==> config.mk <==
export PLATFORM = ihp-sg13g2
export DESIGN_NAME = gen_mask
export DESIGN_NICKNAME = d
export VERILOG_FILES = /design/src/rtl/labs_pkg.sv /design/src/rtl/gen_mask.sv
export SDC_FILE = /design/constraint.sdc
export NUM_CORES = 1
export LEC_CHECK = 0
export ABC_AREA = 1
export BUFFER_PORTS_ARGS = -buffer_cell sg13g2_buf_2
export CAP_MARGIN = 40
export CELL_PAD_IN_SITES_DETAIL_PLACEMENT = 0
export CELL_PAD_IN_SITES_GLOBAL_PLACEMENT = 1
export CORE_AREA = 20 20 83 86
export DETAILED_ROUTE_END_ITERATION = 12
export DIE_AREA = 0 0 103 106
export GPL_ROUTABILITY_DRIVEN = 0
export MAX_ROUTING_LAYER = Metal4
export PLACE_DENSITY = 0.88
export SLEW_MARGIN = 20
export SYNTH_ARGS = -nofsm -noshare
export SYNTH_HDL_FRONTEND = slang
export SYNTH_SLANG_ARGS = --single-unit
==> constraint.sdc <==
create_clock -name clk -period 1 [get_ports clk]
set_clock_uncertainty 0.1 [all_clocks]
set_input_delay 0.1 -clock clk [delete_from_list [all_inputs] [get_ports clk]]
set_output_delay 0.1 -clock clk [all_outputs]
set_load 0.05 [all_outputs]
==> src/rtl/labs_pkg.sv <==
// Shared definitions for the correlation blocks: offset width,
// default sequence length and a mask type for the datapath.
package labs_pkg;

    localparam int OFFSET_WIDTH  = 7;
    localparam int SEQ_WIDTH_DEF = 20;

    // Mask of valid (s[i], s[i+k]) pairs at the default sequence length
    typedef logic [SEQ_WIDTH_DEF-1:0] mask_t;

endpackage

==> src/rtl/gen_mask.sv <==
// Valid-pair mask generator: bit i of the registered mask is set when
// the pair (s[i], s[i+k]) fits inside a SEQ_WIDTH-bit sequence.
// Output is a thermometer code of length max(SEQ_WIDTH - k, 0).
module gen_mask
    import labs_pkg::*;
#(
    parameter int SEQ_WIDTH = SEQ_WIDTH_DEF
) (
    input  logic                    clk,
    input  logic                    rst,
    input  logic [OFFSET_WIDTH-1:0] i_offset,
    output logic [SEQ_WIDTH-1:0]    o_mask
);

    // i + k tops out at 126 + 127 = 253, so 8 bits hold the sum without
    // wrapping; comparing i + k < SEQ_WIDTH avoids any subtraction.
    localparam int CMP_W = 8;

    if (SEQ_WIDTH < 1 || SEQ_WIDTH > 127) begin : g_bad_width
        $error("gen_mask: SEQ_WIDTH %0d outside 1..127", SEQ_WIDTH);
    end

    logic [CMP_W-1:0]     w_offset_ext;
    logic [SEQ_WIDTH-1:0] w_mask_next;
    logic [SEQ_WIDTH-1:0] r_mask;

    assign w_offset_ext = CMP_W'(i_offset);

    // One comparator per mask bit
    for (genvar gi = 0; gi < SEQ_WIDTH; gi++) begin : g_cmp
        assign w_mask_next[gi] = (w_offset_ext + CMP_W'(gi)) < CMP_W'(SEQ_WIDTH);
    end

    // Mask register, cleared asynchronously by reset
    always_ff @(posedge clk or posedge rst) begin
        if (rst) begin
            r_mask <= '0;
        end else begin
            r_mask <= w_mask_next;
        end
    end

    assign o_mask = r_mask;

endmodule

==> reports/metrics.cfg, run 1 <==
[final_layout]
drive_gt1_frac = 0.359
antenna_cells = 0
final_cell_mix = 34 x buf_2, 20 x dfrbpq_1, 19 x nor2_1
multi_input_area_um2 = 381
fill_cells = 235
largest_reg_flops = 20
final-seq-area_um2 = 980
fin_nets = 128
final_common_cell = buf_2
utilization = 0.481
finalInstanceArea_um2 = 1820
syn2layout_area_growth_pct = 26.9
layout.cells.non_filler = 117

[place]
dpl_cell_area_um2 = 1720
dpl.cell_count = 109
numPortBuffers = 28
dpl.hpwl_um = 1930

[power_and_ir_drop]
combPwrFrac = 0.094
leakage_nw = 130
irDropWorstVdd_mv = 5.28
power_density_nw_per_um2 = 825
power_mw = 1.50
power_frac_clock = 0.166
internal-power_mw = 1.25
p_sw_frac = 0.164
p_seq_frac = 0.740
netSwitchingPower_uw = 246

[drt]
metal4_length_um = 13
drc_errors = 0
drt_iter0_drc = 64
wire_per_inst_um = 19.9
wl_um = 2320
vias_per_cell = 4.78
wl_metal2_um = 1380
drtPass1Iterations = 4
vias = 559
drt.antenna.violating_nets = 0
metal3WireLength_um = 929

[die]
io_pins = 29
row_count = 16
taps = 0
core_um2 = 3770
dieArea_um2 = 10900
fp.dieH_um = 106
start_util = 0.379
die_w_um = 103

[grt]
grt_pass1_wl_um = 3760
grt_usage = 0.0464
grt_antenna_before_repair = 0
grt_pass1_vias = 601
overflow = 0
grt_max_degree = 9

[setup_path]
crit_fanout = 5
critPathKind = in -> reg
cp.arrival_ps = 940
crit_required_ps = 970
start_kind = input port
endpoint_kind = flop

[sta]
holdWs_ps = 41.8
rsz0062_at_grt = yes
drv_fanout = 0
hold_viol_final = 0
setup_viol = 0
max_freq_mhz = 1030
period_minus_slack_ps = 974
post-route-period-util = 0.974
slew_headroom = 0.934
tightest_slew_ps = 165
maxSlewViolCount = 0

[clocking]
cts_root_buf = buf_2
cts_made_buffers = 5
cts_buffer_depth = 2
cts.clk_slew.worst_paths_ps = 60
cts.sinks = 20
cts_tree = built
post-cts-setup-buffers = 0
htreeDepth = 2

[synthesis]
synth.cell_area_um2 = 1430
syn_area_per_cell_um2 = 18.4
synth_nets = 87
yosysSeqAreaShare = 0.684
syn_inst = 78
synth_cell_types = 13
ys_ff_latch = 20
yosysWarnings = 1

[worst_hold_path]
hold_end = o_mask[12]$_DFF_PP0_
hold_path_depth = 4
hold_start = i_offset[5]
hp-class = in -> reg

[run]
max_cap_violations = 0

[status]
status = completed

==> what timing repair did <==
action | in CTS | in global routing
hold endpoints to repair | 3 | 2
gates resized for setup | 0 | 1
hold buffers | 2 | 1
setup endpoints to repair | 0 | 1
==> synthesized netlist by cell type, drive strengths merged <==
cell type	n	share of area
nor3	1	0.0063
nand2	14	0.079
inv	11	0.042
nand2b	1	0.010
o21ai	1	0.0063
nor2	21	0.11
nand3	2	0.013
buf	1	0.010
a21oi	4	0.025
dfrbpq	20	0.68
nor2b	2	0.013
==> worst max-delay path, stage by stage <==
cell	delay, ps
dlygate4sd3_1	360
buf_2	100
nor2_1	150
nor2_1	90
nor2_1	60
nor2b_1	90
==> power groups by stage <==
stage / logic [mW] / clock network [mW] / registers (mW)
after floorplan: 0.0438 / 0 / 1.17
after global placement: 0.134 / 0 / 1.12
after detailed placement: 0.135 / 0 / 1.12
after CTS: 0.140 / 0.252 / 1.11
after global routing: 0.153 / 0.282 / 1.11
final: 0.141 / 0.249 / 1.11
==> metal layers <==
layer,global-route usage,vias to the layer above,share of wire
Metal1,-,328,-
Metal3,0.0458,5,0.40
Metal2,0.0938,226,0.59
Metal4,0,0,0.0056
Metal5,-,-,0
==> final cells by class <==
type,instances,share of cell area
Sequential cell,20,0.539
Multi-Input combinational cell,46,0.210
Timing Repair Buffer,35,0.193
Inverter,11,0.0330
Clock buffer,5,0.0250
==> how the worst max path moves through the flow <==
stage / to / startpoint / depth (start not counted)
after floorplan: o_mask[0]$_DFF_PP0_ / rst / 1
after global placement: o_mask[13]$_DFF_PP0_ / i_offset[5] / 6
after detailed placement: o_mask[13]$_DFF_PP0_ / i_offset[5] / 6
after CTS: o_mask[19]$_DFF_PP0_ / i_offset[4] / 5
after global routing: o_mask[19]$_DFF_PP0_ / i_offset[4] / 5
final: o_mask[11]$_DFF_PP0_ / i_offset[4] / 6
==> cells by family (layout without fill, tap and decap cells) <==
logic type,after synthesis,in the layout,synth area share
AND/OR/NAND/NOR,41,41,0.232
AO/OA/AOI/OAI,5,5,0.0317
buffers and inverters,12,51,0.0520
flip-flops,20,20,0.684
==> stage by stage <==
| stage | setup slack, ps | TNS, ps |
|---|---|---|
| after floorplan | 264 | 0 |
| after global placement | 144 | 0 |
| after detailed placement | 152 | 0 |
| after CTS | 21.6 | 0 |
| after global routing | -4.05 | -4.05 |
| final | 26.1 | 0 |
(Power assumes the default switching activity.)
==> run 2: changes to the inputs <==
--- a/config.mk
+++ b/config.mk
@@ -16,6 +16,7 @@
 export GPL_ROUTABILITY_DRIVEN = 0
 export MAX_ROUTING_LAYER = Metal4
 export PLACE_DENSITY = 0.88
+export REMOVE_ABC_BUFFERS = 1
 export SLEW_MARGIN = 20
 export SYNTH_ARGS = -nofsm -noshare
 export SYNTH_HDL_FRONTEND = slang
==> reports/metrics.cfg, run 2 (synthesized netlist as in run 1, its figures left out) <==
[status]
status = completed

[setup_path]
crit_fanout = 7  ; +2
cpMostUsedCell = nor2_1
cp.arrival_ps = 900  ; -40 ps
endpoint_kind = flop
crit_start = i_offset[2]
slowest_delay_ps = 360  ; about the same
critPathKind = in -> reg
start_kind = input port
endpoint = o_mask[18]$_DFF_PP0_
path_cells = dlygate4sd3_1, buf_2, nor2_1, nand3_1, nor2_1
slowest_stage = dlygate4sd3_1
crit_required_ps = 950  ; -20 ps

[place]
dpl.hpwl_um = 2150  ; +12%
numPortBuffers = 28  ; unchanged
dpl.cell_count = 109  ; unchanged
dpl_cell_area_um2 = 1710  ; -0.53%

[drt]
wire_per_inst_um = 21.7  ; +9.5%
wl_um = 2540  ; +9.5%
drt_iter0_drc = 62  ; -3.1%
vias = 597  ; +6.8%
vias_per_cell = 5.10  ; +6.8%
drt.antenna.violating_nets = 0  ; unchanged
drtPass1Iterations = 4  ; unchanged
drc_errors = 0  ; unchanged

[power_and_ir_drop]
irDropWorstVdd_mv = 1.94  ; -63%
power_mw = 1.49  ; -0.62%
leakage_nw = 131  ; +1.3%
power_density_nw_per_um2 = 825  ; about the same

[run]
max_cap_violations = 0  ; unchanged

[clocking]
cts_buffer_depth = 2  ; unchanged
htreeDepth = 2  ; unchanged
cts_root_buf = buf_2
cts.clk_slew.worst_paths_ps = 50  ; about the same
cts_made_buffers = 5  ; unchanged
cts_tree = built
cts.sinks = 20  ; unchanged

[final_layout]
drive_gt1_frac = 0.359  ; unchanged
multi_input_area_um2 = 377  ; -0.95%
fill_cells = 224  ; -4.7%
syn2layout_area_growth_pct = 26.1
layout.cells.non_filler = 117  ; unchanged
final_cell_mix = 34 x buf_2, 20 x dfrbpq_1, 19 x nor2_1
fin_nets = 128  ; unchanged
final_common_cell = buf_2
antenna_cells = 0  ; unchanged
largest_reg_flops = 20  ; unchanged
finalInstanceArea_um2 = 1810  ; -0.60%
utilization = 0.478  ; -0.00289
final-seq-area_um2 = 980  ; unchanged

[grt]
grt_pass1_vias = 614  ; +2.2%
grt_pass1_wl_um = 3960  ; +5.4%
grt_max_degree = 9  ; unchanged
overflow = 0  ; unchanged
grt_antenna_before_repair = 0  ; unchanged
grt_usage = 0.0491  ; +0.00271

[sta]
maxSlewViolCount = 0  ; unchanged
holdWs_ps = 13.8  ; -28.1 ps
period_minus_slack_ps = 951  ; -22.9 ps
slew_headroom = 0.940  ; +0.00583
hold_viol_final = 0  ; unchanged
post-route-period-util = 0.951  ; -0.0229
max_freq_mhz = 1050  ; +2.4%
tightest_slew_ps = 151  ; -14.6 ps
setup_viol = 0  ; unchanged
drv_fanout = 0  ; unchanged

[die]
fp.dieH_um = 106  ; unchanged
taps = 0  ; unchanged
start_util = 0.379  ; unchanged
core_um2 = 3770  ; unchanged
row_count = 16  ; unchanged
dieArea_um2 = 10900  ; unchanged
die_w_um = 103  ; unchanged
io_pins = 29  ; unchanged

[worst_hold_path]
hold_start = i_offset[3]
hp-class = in -> reg

run 2: area by class of cell:
class / count / area share
flip-flops and latches: 20 / 0.543
clock buffers: 5 / 0.0251
multi-input cells: 46 / 0.209
inverters: 11 / 0.0342
repair buffers: 35 / 0.189
run 2: how the worst min path moves through the flow:
stage | endpoint | cells past startpoint
final | o_mask[9]$_DFF_PP0_ | 2
after global routing | o_mask[9]$_DFF_PP0_ | 2
after CTS | o_mask[6]$_DFF_PP0_ | 2
after detailed placement | o_mask[18]$_DFF_PP0_ | 2
after global placement | o_mask[18]$_DFF_PP0_ | 2
after floorplan | o_mask[16]$_DFF_PP0_ | 1
run 2: timing repair:
item / 4_1_cts / 5_1_grt
setup endpoints to repair: 0 / 1
setup buffers: 0 / 0
hold buffers: 2 / 1
gates resized for setup: 0 / 1
endpoints found under the hold margin: 2 / 1
run 2: report_power, final:
part / internal [mW] / switching [mW]
clock: 0.0990 / 0.140
sequential: 1.11 / 0.00347
combinational: 0.0461 / 0.0944
run 2: worst max-delay path, delay by kind of cell:
kind | cells | cell delay (ps)
and+or+nand+nor | 3 | 320
buffers and inverters | 2 | 470
run 2: layer usage:
metal   vias to the layer above  share of wire  wire [um]  GRT usage
Metal4                        0          0.015         38          0
Metal5                        -              0          0          -
Metal1                      330              -          -          -
Metal2                      258           0.56       1420     0.0933
Metal3                        9           0.43       1080     0.0527
run 2: through the flow:
stage,worst slack (ps),setup TNS (ps)
floorplan,264,0
global placement,161,0
detailed placement,147,0
CTS,55.7,0
global route,-1.78,-1.78
finish,48.9,0
==> run 3: changes to the inputs <==
--- a/config.mk
+++ b/config.mk
@@ -15,7 +15,7 @@
 export DIE_AREA = 0 0 103 106
 export GPL_ROUTABILITY_DRIVEN = 0
 export MAX_ROUTING_LAYER = Metal4
-export PLACE_DENSITY = 0.88
+export PLACE_DENSITY = 0.87
 export REMOVE_ABC_BUFFERS = 1
 export SLEW_MARGIN = 20
 export SYNTH_ARGS = -nofsm -noshare
==> reports/metrics.cfg, run 3 (synthesized netlist as in run 1, its figures left out) <==
[status]
status = completed

[setup_path]
start_kind = input port
cp.arrival_ps = 960  ; +60 ps
slowest_delay_ps = 360  ; about the same
path_cells = dlygate4sd3_1, buf_2, nand2b_2, buf_1, buf_1, nor2_1
endpoint_kind = flop
crit_fanout = 7  ; unchanged
cpMostUsedCell = buf_1
slowest_stage = dlygate4sd3_1
crit_required_ps = 960  ; about the same
critPathKind = in -> reg

[final_layout]
syn2layout_area_growth_pct = 27.6
final_cell_mix = 35 x buf_2, 20 x dfrbpq_1, 18 x nor2_1
utilization = 0.484  ; +0.00577
largest_reg_flops = 20  ; unchanged
finalInstanceArea_um2 = 1830  ; +1.2%
fill_cells = 235  ; +4.9%
fin_nets = 131  ; +2.3%
multi_input_area_um2 = 385  ; +1.9%
antenna_cells = 0  ; unchanged
final_common_cell = buf_2
final-seq-area_um2 = 980  ; unchanged
drive_gt1_frac = 0.358  ; -0.000641

[grt]
grt_pass1_wl_um = 3700  ; -6.6%
overflow = 0  ; unchanged
grt_max_degree = 9  ; unchanged
grt_pass1_vias = 606  ; -1.3%
grt_usage = 0.0457  ; -0.00338
grt_antenna_before_repair = 0  ; unchanged

[place]
dpl.hpwl_um = 1950  ; -9.5%
dpl_cell_area_um2 = 1700  ; -0.74%
numPortBuffers = 28  ; unchanged

[drt]
drt.antenna.violating_nets = 0  ; unchanged
metal4_length_um = 67  ; +76%
wl_um = 2510  ; -1.5%
vias_per_cell = 4.83  ; -5.3%
drtPass1Iterations = 4  ; unchanged
drc_errors = 0  ; unchanged
metal3WireLength_um = 1090  ; +1.1%
vias = 580  ; -2.8%
wire_per_inst_um = 20.9  ; -4.0%
wl_metal2_um = 1340  ; -5.7%
drt_iter0_drc = 32  ; -48%

[sta]
setup-tns-final_ps = 0  ; unchanged
maxSlewViolCount = 0  ; unchanged
slew_headroom = 0.939  ; -0.00136
drv_fanout = 0  ; unchanged
holdWs_ps = 47.1  ; +33.4 ps
setup_viol = 0  ; unchanged
tightest_slew_ps = 154  ; +3.42 ps
max_freq_mhz = 1000  ; -4.8%
period_minus_slack_ps = 999  ; +47.8 ps
hold_viol_final = 0  ; unchanged
post-route-period-util = 0.999  ; +0.0478

[clocking]
cts_buffer_depth = 2  ; unchanged
cts.clk_slew.worst_paths_ps = 50  ; about the same
htreeDepth = 2  ; unchanged
cts_made_buffers = 5  ; unchanged
cts_tree = built
cts_root_buf = buf_2
cts.sinks = 20  ; unchanged

[worst_hold_path]
hp-class = in -> reg
hold_end = o_mask[18]$_DFF_PP0_
hold_start = i_offset[6]
hold_path_depth = 4  ; +2

[power_and_ir_drop]
irDropWorstVdd_mv = 3.72  ; +92%
power_frac_clock = 0.163  ; +0.002
internal-power_mw = 1.25  ; about the same
p_sw_frac = 0.163  ; +0.00258
p_seq_frac = 0.742  ; -0.003
power_density_nw_per_um2 = 818  ; -0.85%
leakage_nw = 128  ; -2.8%
netSwitchingPower_uw = 243  ; +2.0%
combPwrFrac = 0.095  ; about the same

[run]
max_cap_violations = 0  ; unchanged

[die]
io_pins = 29  ; unchanged
die_w_um = 103  ; unchanged
taps = 0  ; unchanged
core_um2 = 3770  ; unchanged
fp.dieH_um = 106  ; unchanged
start_util = 0.379  ; unchanged
dieArea_um2 = 10900  ; unchanged
row_count = 16  ; unchanged

## run 3: area by class of cell
cell class / count / area share
Clock buffer: 5 / 0.0248
Timing Repair Buffer: 38 / 0.196
Multi-Input combinational cell: 46 / 0.211
Sequential cell: 20 / 0.536
Inverter: 11 / 0.0328
## run 3: repair_timing
item,4_1_cts,5_1_grt
setup buffers,0,4
hold buffers,3,0
resized for setup,0,2
setup endpoints to repair,0,6
endpoints found under the hold margin,4,0
## run 3: per-stage QoR
stage,instances,total power [mW],setup slack (ps)
finish,120,1.49,1.13
floorplan,77,1.21,264
global placement,108,1.26,140
global route,120,1.55,-8.47
CTS,116,1.50,28.5
detailed placement,108,1.26,148
## run 3: power by group through the flow
| stage | combinational (mW) | sequential [mW] | clock, mW |
|---|---|---|---|
| 6_report | 0.142 | 1.11 | 0.243 |
| 5_1_grt | 0.155 | 1.11 | 0.284 |
| 4_1_cts | 0.140 | 1.11 | 0.257 |
| 3_5_place_dp | 0.132 | 1.12 | 0 |
| 3_3_place_gp | 0.131 | 1.12 | 0 |
| 2_1_floorplan | 0.0422 | 1.17 | 0 |
## run 3: worst max-delay path by stage
stage | start | endpoint | slack, ps | cells after the start
after global routing | i_offset[4] | o_mask[10]$_DFF_PP0_ | -8 | 6
after global placement | i_offset[5] | o_mask[13]$_DFF_PP0_ | 140 | 6
after floorplan | rst | o_mask[0]$_DFF_PP0_ | 260 | 1
final | i_offset[4] | o_mask[10]$_DFF_PP0_ | 1 | 6
after CTS | i_offset[4] | o_mask[13]$_DFF_PP0_ | 30 | 6
after detailed placement | i_offset[5] | o_mask[13]$_DFF_PP0_ | 150 | 6
## run 3: routing by layer
layer	share of wire	vias to the layer above	track usage
Metal1	-	334	-
Metal2	0.54	240	0.0809
Metal3	0.44	6	0.0533
Metal4	0.027	0	0
Metal5	0	-	-
## run 3: critical path: cells and delay by family
kind / cells / cell delay [ps]
buffers and inverters: 4 / 650
AND/OR/NAND/NOR: 2 / 220
